`src/rtl/pool_scan_sequencer.sv`:
```
// pool_scan_sequencer: raster-scans a zero-padded frame and times line-buffer shifts and pooling-window evaluations.
// Ports: clk, rst (sync, active-high); en (start/pause), data_valid (upstream pixel valid), pe_ready (PE can take a window);
// rd_en (pull one real pixel), is_padding (current position is border), buffer_en (shift element in),
// pe_en (complete window in buffer), done (one-cycle end-of-frame pulse).
module pool_scan_sequencer #(
  parameter int pINPUT_WIDTH  = 28,
  parameter int pINPUT_HEIGHT = 28,
  parameter int pKERNEL_SIZE  = 2,
  parameter int pPADDING      = 0,
  parameter int pSTRIDE       = 1
) (
  input  logic clk,
  input  logic rst,
  input  logic en,
  input  logic data_valid,
  input  logic pe_ready,
  output logic rd_en,
  output logic is_padding,
  output logic buffer_en,
  output logic pe_en,
  output logic done
);
  localparam int W  = pINPUT_WIDTH;
  localparam int H  = pINPUT_HEIGHT;
  localparam int K  = pKERNEL_SIZE;
  localparam int P  = pPADDING;
  localparam int S  = pSTRIDE;
  localparam int PW = W + 2 * P;
  localparam int PH = H + 2 * P;
  localparam int CW = $clog2(PW + 1);
  localparam int RW = $clog2(PH + 1);
  localparam int SW = $clog2(S + 1);
  typedef enum logic [1:0] {IDLE, SCAN, FIN} state_t;
  state_t state;
  logic [CW-1:0] c;
  logic [RW-1:0] r;
  logic [SW-1:0] pc, pr;
  logic go, accept, c_last, r_last;
  always_comb begin
    c_last     = c == CW'(PW - 1);
    r_last     = r == RW'(PH - 1);
    // r+1 > P is r >= P written so that P=0 does not become a constant compare
    is_padding = state == SCAN && (!((r + RW'(1)) > RW'(P)) || r >= RW'(P + H) ||
                                   !((c + CW'(1)) > CW'(P)) || c >= CW'(P + W));
    go         = state == SCAN && en && pe_ready;
    rd_en      = go && !is_padding;
    accept     = go && (is_padding || data_valid);
    buffer_en  = accept;
    pe_en      = accept && (r + RW'(1)) >= RW'(K) && (c + CW'(1)) >= CW'(K) && pr == '0 && pc == '0;
    done       = state == FIN;
  end
  // Phases count stride steps since the first full window; they are forced to 0 on reaching K-1,
  // so values held before that point never matter.
  always_ff @(posedge clk) begin
    if (rst) begin
      state <= IDLE;
      r     <= '0;
      c     <= '0;
      pr    <= '0;
      pc    <= '0;
    end else begin
      case (state)
        IDLE: begin
          r     <= '0;
          c     <= '0;
          pr    <= '0;
          pc    <= '0;
          state <= en ? SCAN : IDLE;
        end
        SCAN: if (accept) begin
          c  <= c_last ? '0 : c + CW'(1);
          pc <= (c_last || c + CW'(1) == CW'(K - 1) || pc == SW'(S - 1)) ? '0 : pc + SW'(1);
          if (c_last) begin
            r     <= r_last ? '0 : r + RW'(1);
            pr    <= (r_last || r + RW'(1) == RW'(K - 1) || pr == SW'(S - 1)) ? '0 : pr + SW'(1);
            state <= r_last ? FIN : SCAN;
          end
        end
        FIN:     state <= IDLE;
        default: state <= IDLE;
      endcase
    end
  end
endmodule

```
`config.mk`:
```
export PLATFORM = asap7
export DESIGN_NAME = pool_scan_sequencer
export DESIGN_NICKNAME = d
export VERILOG_FILES = /design/src/rtl/pool_scan_sequencer.sv
export SDC_FILE = /design/constraint.sdc
export NUM_CORES = 1
export LEC_CHECK = 0
export BUFFER_PORTS_ARGS = -buffer_cell BUFx2_ASAP7_75t_R
export CAP_MARGIN = 5
export CELL_PAD_IN_SITES_DETAIL_PLACEMENT = 1
export CELL_PAD_IN_SITES_GLOBAL_PLACEMENT = 2
export CORE_AREA = 0.8 0.8 6.7 6.9
export CORNER = BC
export CTS_BUF_LIST = BUFx4_ASAP7_75t_R
export DETAILED_ROUTE_END_ITERATION = 8
export DIE_AREA = 0 0 7.5 7.7
export GPL_ROUTABILITY_DRIVEN = 0
export PLACE_DENSITY_LB_ADDON = 0.05
export SLEW_MARGIN = 20
export SYNTH_ARGS = -nofsm -noshare
export SYNTH_HDL_FRONTEND = slang
export SYNTH_SLANG_ARGS = --single-unit
export TNS_END_PERCENT = 100
```
`constraint.sdc`:
```
# times in ps, capacitances in fF
create_clock -name clk -period 265 [get_ports clk]
set_clock_uncertainty 10 [all_clocks]
set_input_delay 53 -clock clk [delete_from_list [all_inputs] [get_ports clk]]
set_output_delay 53 -clock clk [all_outputs]
set_load 1 [all_outputs]
```
Word level (Yosys, flattened, before mapping)
Index checks and enable logic that the tools add are counted.

Add/subtract/negate cells: 4. Magnitude comparators: 6. Eq/ne operators: 8. Mux-type cells: 19. Bitwise logic cells: 2. Reductions and logical operators: 25.

Operators with widths (count): $mux 5 (5); $pmux 5 s2 (2); $add 5x1->5 const B (2); $eq 5x1->1 const B (2); $eq 5x5->1 const B (2); $ge 5x2->1 const B (2); $ge 5x5->1 const B (2); $gt 5x1->1 const B (2); $logic_and 1x1->1 (9); $logic_or 1x1->1 (8); $mux 1 (6); $mux 2 (3); $ne 2x2->1 const B (2); $pmux 1 s2 (2); $pmux 2 s2 (1); $reduce_and 2->1 (2); $logic_not 1->1 (3); $reduce_and 3->1 (1); $add 1x1->1 const B (2); $eq 2x1->1 const B (1); $eq 2x2->1 const B (1); $logic_not 2->1 (1); $not 1->1 (2); $reduce_bool 2->1 (1).

Register bits: 14. Input port bits: 5. Output and inout port bits: 5. Logic and storage cells: 69.

Longest topological paths before layout
Gate-level depths: netlist of the first run.

Depth after elaboration: 13. Mapped depth: 7.

Worst setup path after synthesis of the first run
Ideal clock, no wire load.

Path kind: register to output. Start point: register r[3]. End point: output pe_en. Arrival time: 151.6 ps. Required time: 202.0 ps. Slack: 50.4 ps. Stages on the path, launching flop included: 7. Buffers on the path: 1. Path through: DFFHQNx1 -> BUFx6f -> OA33x2 -> NAND2x2 -> NAND2x1 -> OR4x1 -> AOI21x1.

Longest elaborated chain between the ends: 13. Elaborated cells between the ends (all ways): 15.

Ends and longest elaborated chain: start, declared (RTL line 36) `logic [RW-1:0] r;`; start signal, assigned (RTL line 74) `r <= r_last ? '0 : r + RW'(1);`; $add 5x1->5 (RTL line 43, 49); $gt 5x1->1 (RTL line 43) `is_padding = state == SCAN && (!((r + RW'(1)) > RW'(P)) || r >= RW'(P + H) ||`; $logic_not 1->1 (RTL line 43); $logic_or 1x1->1 (2 in series) (RTL line 43); $logic_or 1x1->1 (RTL line 44) `!((c + CW'(1)) > CW'(P)) || c >= CW'(P + W));`; $logic_and 1x1->1 (RTL line 43); $logic_or 1x1->1 (RTL line 47) `accept = go && (is_padding || data_valid);`; $logic_and 1x1->1 (RTL line 47); $logic_and 1x1->1 (*) (4 in series) (RTL line 49) `pe_en = accept && (r + RW'(1)) >= RW'(K) && (c + CW'(1)) >= CW'(K) && pr == '0 && pc == '0;`; end, declared (RTL line 20) `output logic pe_en,`.

Every way passes the cells marked *; elsewhere a longest branch is shown, timed or not.

Worst setup path after layout of the first run
Same ends and word-level chain as after synthesis.

==> results of run 1 <==
## repair_timing
action / in CTS / in global routing
setup buffers: 2 / 1
pin swaps: 0 / 1
endpoints found under the setup margin: 1 / 1
gates resized for setup: 0 / 2
## layout by cell type (no fill, tap or decap), drive strengths merged
cell,n
AND2,6
AND3,5
AND4,5
AND5,4
AO21,5
AO32,3
AOI21,5
BUF,22
DFFHQN,12
INV,13
NAND2,6
NOR2,6
NOR3,2
OA21,4
OA211,3
OA33,1
OAI21,3
OR2,2
OR3,7
OR4,2
OR5,2
XNOR2,2
## cells in the mapped netlist (4+ instances only)
library cell	n
DFFHQNx1	12
INVx1	12
OR3x1	7
AND2x2	6
NOR2x1	6
AND3x1	5
AND4x1	5
AO21x1	5
AOI21x1	5
NAND2x1	5
AND5x1	4
BUFx6f	4
OA21x2	4
## sequential cells by signal (all words and copies together) (netlist names)
| name | flops |
|---|---|
| state | 2 |
| c | 5 |
| r | 5 |
## per-layer routing
layer  up-vias  global-route usage, %  share of wire [%]
M1         407                      -                  -
M2         556                   13.2                 46
M3          36                   11.8                 47
M4           7                   1.58                4.7
M5           0                   1.69                1.6
M6           0                      0                  0
M7           -                      0                  0
## worst min path at each step
stage | start | end | slack (ps) | depth (start not counted)
6_report | rst | c[3] | 16 | 2
5_1_grt | rst | c[3] | 16 | 2
4_1_cts | rst | c[3] | 16 | 2
3_5_place_dp | state[0] | state[1] | 41 | 2
3_3_place_gp | state[0] | state[1] | 41 | 2
2_1_floorplan | rst | c[3] | 38 | 1
## critical path, stage by stage (launching register included)
cell      delay (ps)
DFFHQNx1          39
OA33x2            37
NAND2x2           17
NAND2x2           11
OR4x1             27
AOI21x1           10
BUFx2             14
## final cells by class
cell class | count | area share [%]
clock buffers | 3 | 2.07
inverters | 13 | 3.94
flip-flops and latches | 12 | 23.6
well taps | 44 | 8.66
multi-input cells | 73 | 51.4
repair buffers | 19 | 10.3
## per-stage QoR
step	hold WS (ps)	area (um2)	worst slack (ps)
floorplan	37.7	12.9	50.4
detailed placement	41.0	14.2	31.2
global route	15.8	14.8	2.84
CTS	15.6	14.7	2.96
finish	16.3	14.8	9.46
global placement	40.9	14.2	31.7
## kinds of logic after synthesis
group | Yosys count
AND/OR/NAND/NOR | 47
buffers and inverters | 21
flip-flops | 12
AO/OA/AOI/OAI | 24
XOR/XNOR | 2
## power by group through the flow
stage / clock network, mW / logic [mW] / registers (mW)
after floorplan: 0 / 0.0152 / 0.0717
after detailed placement: 0 / 0.0169 / 0.0717
after global routing: 0.0527 / 0.0183 / 0.0695
after CTS: 0.0503 / 0.0170 / 0.0695
final: 0.0490 / 0.0173 / 0.0696
after global placement: 0 / 0.0170 / 0.0717
==> metrics.txt, run 1 <==
Final Slew Violations 0; clk sink count 12; Synth Warn # 1; Critical Path End Type output pin; DR WL/cell about 1.6 um; r2r setup slk 58 ps; I/O Buffers 9; RSZ-0062 raised after global routing no; Post-Syn Nets approximately 110; Core Util, Final a little over two fifths; H-tree depth 1; largest family of logic cells by synthesized area simple AND/OR/NAND/NOR gates; Clock Power Share a little over a third; Critical Path RT between 200 and 250 ps; core area around 35 um2; All-Layer GR Usage approximately 5.9%; starting DRC count in detailed routing 27; Tcrit/Tclk final a little over nine tenths; Sequential Power Share ~51%; Via density 6.13; Clk pin slew, worst setup/hold paths between 10 and 15 ps; simple logic cell fraction of the synthesized area between 30% and 40%; CP arrival roughly 190 ps; min cycle time layout approximately 260 ps; NetSw between 30 and 40 uW; max_slew headroom 81.9%; share of layout cells above drive strength 1 between 30% and 40%; largest net degree at the start of global routing 12; adder-cell share of the synthesized area 0%; post-synth top area share between 20 and 30%; Fmax about 4 GHz; xor and xnor area share after synthesis under 10%; Root Driver BUFx4; DRT antenna net count 0; critical path launch point type flop; area grow syn2layout 14.9%; io pins 10; final hold violation count 0; Die Y between 7 and 8 um; leading area contributor after synthesis DFFHQNx1; multi-input logic area 7.61 um2; Overflow after GRT 0; M4 wire length ~12 um; CP endpoint pe_en; Worst Path Class, Setup flop to output pin; Peak VDD IR 4.15 mV; status finished clean; Synth Instances 106; Max Buffers Root-to-Sink 2; Num CTS Buffers 3; R2R cell count 7; PnR Total Power approximately 140 uW; register area share after synthesis a little over a quarter; PwrDens 9170 nW/um2; leakage power ~9.5 nW; storage element area between 3 and 4 um2; Worst Setup SP r[3]; library cells used by synthesis 27; critical register-to-register path startpoint c[3]; Vias around 1,000; worst slew pin tran 57.8 ps; Routed WL between 200 and 300 um; Finish-stage setup viols 0; first-pass GRT wire length approximately 430 um; die area slightly below 60 um2; main area contributors after synthesis DFFHQNx1 (27%), OR3x1 (4.8%), BUFx6f (4.5%); # diodes 0; hold crit path type input pin to flop; max-cap violations 0; # fillers approximately 250; Yosys reg bits 12; P_int about 100 uW; Synth Area per Inst approximately 0.12 um2; CTS tree built; Row Count 22; hpwl dp 200 um; setup_tns 0 ps; Initial Utilization a little under two fifths; fin nets 127; M2 wire length around 120 um; Comb power frac 12.7%; async set-reset flop share out of synthesis 0%; M3 Wirelength between 100 and 150 um; worst skew pair latency 36 ps; vias in the first global route around 970; Synth Cell Area between 10 and 15 um2; Pre-Repair DR Iteration Count 2; Post-route DRC 0; complex-gate fraction of the synthesized area between 20% and 30%; die width about 7.5 um; Reg2Reg Capture Point r[0]; post-route insts no fill 164; Sw Share around a quarter; Synth Flop Type DFFHQNx1; CP max FO 5; Inst Count DP 158; hold-fix buffer count after cts 0
No activity file was read; power rests on OpenSTA's default activity.
==> run 2, diff against run 1 <==
ABC_AREA = 1   (was default)
CORE_AREA = 0.8 0.8 7 7.2   (was 0.8 0.8 6.7 6.9)
DIE_AREA = 0 0 7.8 8   (was 0 0 7.5 7.7)
==> metrics.txt, run 2 <==
status finished clean; die area 62.4 um2 (+8.1%); P_int 106 uW (+2.4%); Synth Cell Area 14.0 um2 (+8.7%); largest net degree at the start of global routing 13 (+1); Worst Path Class, Setup flop to output pin; largest registers c x5, r x5, state x2; Yosys reg bits 12 (unchanged); Post-Syn Nets 126 (+14%); Pre-Repair DR Iteration Count 2 (unchanged); main area contributors after synthesis DFFHQNx1 (25%), AOI21x1 (13%), OAI21x1 (11%); Synth Warn # 1 (unchanged); area grow syn2layout 19.5%; most frequent cell after synthesis INVx1; M3 Wirelength 143 um (+18%); Clk pin slew, worst setup/hold paths 13 ps (about the same); commonest cells after routing, fill and taps aside INVx1 (19), NOR2x1 (17), NAND2x1 (17), AOI21x1 (16), OAI21x1 (13); fin nets 144 (+13%); core area 38.2 um2 (+9.3%); CP arrival 191 ps (about the same); CP max FO 4 (-1); Max Buffers Root-to-Sink 2 (unchanged); critical path launch point type flop; post-route insts no fill 184 (+12%); Die Y 8 um (+3.9%); Clock Power Share 35.9% (-0.2 points); hpwl dp 225 um (+12%); Inst Count DP 176 (+11%); register area share after synthesis 25.0% (-2.2 points); vias in the first global route 1,054 (+9.2%); leakage power 9.93 nW (+4.6%); Tcrit/Tclk final 95.9% (-0.50 points); Sequential Power Share 47.3% (-3.9 points); Routed WL 265 um (+3.5%); final hold violation count 0 (unchanged); PwrDens 8890 nW/um2 (-3.0%); die width 7.80 um (+4.0%); Synth Flop Type DFFHQNx1; DRT antenna net count 0 (unchanged); M4 wire length 7 um (-42%); Critical Path End Type output pin; Finish-stage setup viols 0 (unchanged); min cycle time layout 254 ps (-1.33 ps); worst slew pin tran 69.1 ps (+11.4 ps); critical register-to-register path startpoint c[0]; clk sink count 12 (unchanged); share of layout cells above drive strength 1 26.1% (-11 points); worst skew pair latency 36 ps (about the same); NetSw 43.3 uW (+32%); hold-fix buffer count after cts 0 (unchanged); Post-synth top cells INVx1 (19), NAND2x1 (17), NOR2x1 (17); Comb power frac 16.7% (+4.0 points); setup_tns 0 ps (unchanged); async set-reset flop share out of synthesis 0% (unchanged); Via density 5.18 (-16%); hold crit path type input pin to flop; # fillers 263 (+6.9%); H-tree depth 1 (unchanged); post_cts resized 0 (unchanged); Peak VDD IR 2.43 mV (-42%); library cells used by synthesis 22 (-19%); most common cell after layout, fill and taps aside INVx1; Sw Share 29.1% (+4.9 points); I/O Buffers 9 (unchanged); max_slew headroom 78.4% (-3.6 points); Synth Area per Inst 0.116 um2 (-4.8%); RSZ-0062 raised after global routing no; Post-route DRC 0 (unchanged); Critical Path RT 202 ps (about the same); Hold Slack 27.6 ps (+11.3 ps); Fmax 3.93 GHz (+0.52%); io pins 10 (unchanged); CTS tree built; Worst Setup SP c[0]; hold_sp rst; M2 wire length 106 um (-9.4%); Synth Instances 121 (+14%); first-pass GRT wire length 457 um (+5.8%); Overflow after GRT 0 (unchanged); leading area contributor after synthesis DFFHQNx1; Final Slew Violations 0 (unchanged); # diodes 0 (unchanged); Num CTS Buffers 3 (unchanged); Row Count 23 (+4.5%); max-cap violations 0 (unchanged); Top Metal Used M5; DR WL/cell 1.44 um (-7.7%); Initial Utilization 36.7% (-0.21 points); All-Layer GR Usage 5.89% (+0.033 points); starting DRC count in detailed routing 12 (-56%); Root Driver BUFx4; Vias 953 (-5.3%); post-synth top area share 25.0% (-2.2 points)
## run 2: area by class of cell
class | instances | area [um2] | area share [%]
clock buffers | 3 | 0.306 | 1.83
clock inverters | 1 | 0.0583 | 0.348
inverters | 21 | 0.977 | 5.84
multi-input cells | 87 | 9.46 | 56.5
flip-flops and latches | 12 | 3.50 | 20.9
well taps | 46 | 1.34 | 8.01
repair buffers | 14 | 1.09 | 6.53
## run 2: final timing paths
kind / endpoint / slack (ps) / depth (start not counted)
setup reg to reg: r[4] / 48 / 9
hold / removal: c[3] / 28 / 2
hold reg to reg: c[0] / 38 / 2
setup / recovery: pe_en / 11 / 8
## run 2: power groups by stage
| stage | sequential [mW] | combinational (mW) | clock, mW |
|---|---|---|---|
| 2_1_floorplan | 0.0725 | 0.0199 | 0 |
| 3_3_place_gp | 0.0727 | 0.0242 | 0 |
| 3_5_place_dp | 0.0727 | 0.0242 | 0 |
| 4_1_cts | 0.0705 | 0.0251 | 0.0543 |
| 5_1_grt | 0.0705 | 0.0264 | 0.0564 |
| 6_report | 0.0705 | 0.0249 | 0.0535 |
## run 2: metrics by stage
stage	cell area (um2)	power, mW	setup slack [ps]	utilization (%)
after floorplan	14.0	0.0924	42.2	-
after global placement	16.0	0.0968	36.7	41.9
after detailed placement	16.0	0.0969	35.3	41.9
after CTS	16.5	0.150	1.76	43.1
after global routing	16.7	0.153	2.62	43.8
final	16.7	0.149	10.8	43.8
## run 2: kinds of logic after synthesis
group           after synthesis  synth area share, %
xor+xnor                      6                 6.87
simple gates                 46                 32.0
buf+inv                      22                 7.49
flops                        12                 25.0
compound gates               35                 28.6
## run 2: what timing repair did
item,CTS,global route
setup endpoints to repair,1,1
pin swaps,0,1
setup buffers,1,3
## run 2: worst max-delay path: stages, from the launching register on
cell and delay [ps]:
DFFHQNx1 47, NOR2x1 15, BUFx3 18, AO21x1 16, NAND2x1 12, NAND2x1 10
OAI21x1 13, AOI21x1 8, BUFx2 14
## run 2: per-layer routing
layer | GRT usage, % | vias to the layer above
M1 | - | 416
M2 | 11.8 | 513
M3 | 12.9 | 14
M4 | 1.64 | 10
M5 | 2.16 | 0
M6 | 0 | 0
M7 | 0 | -
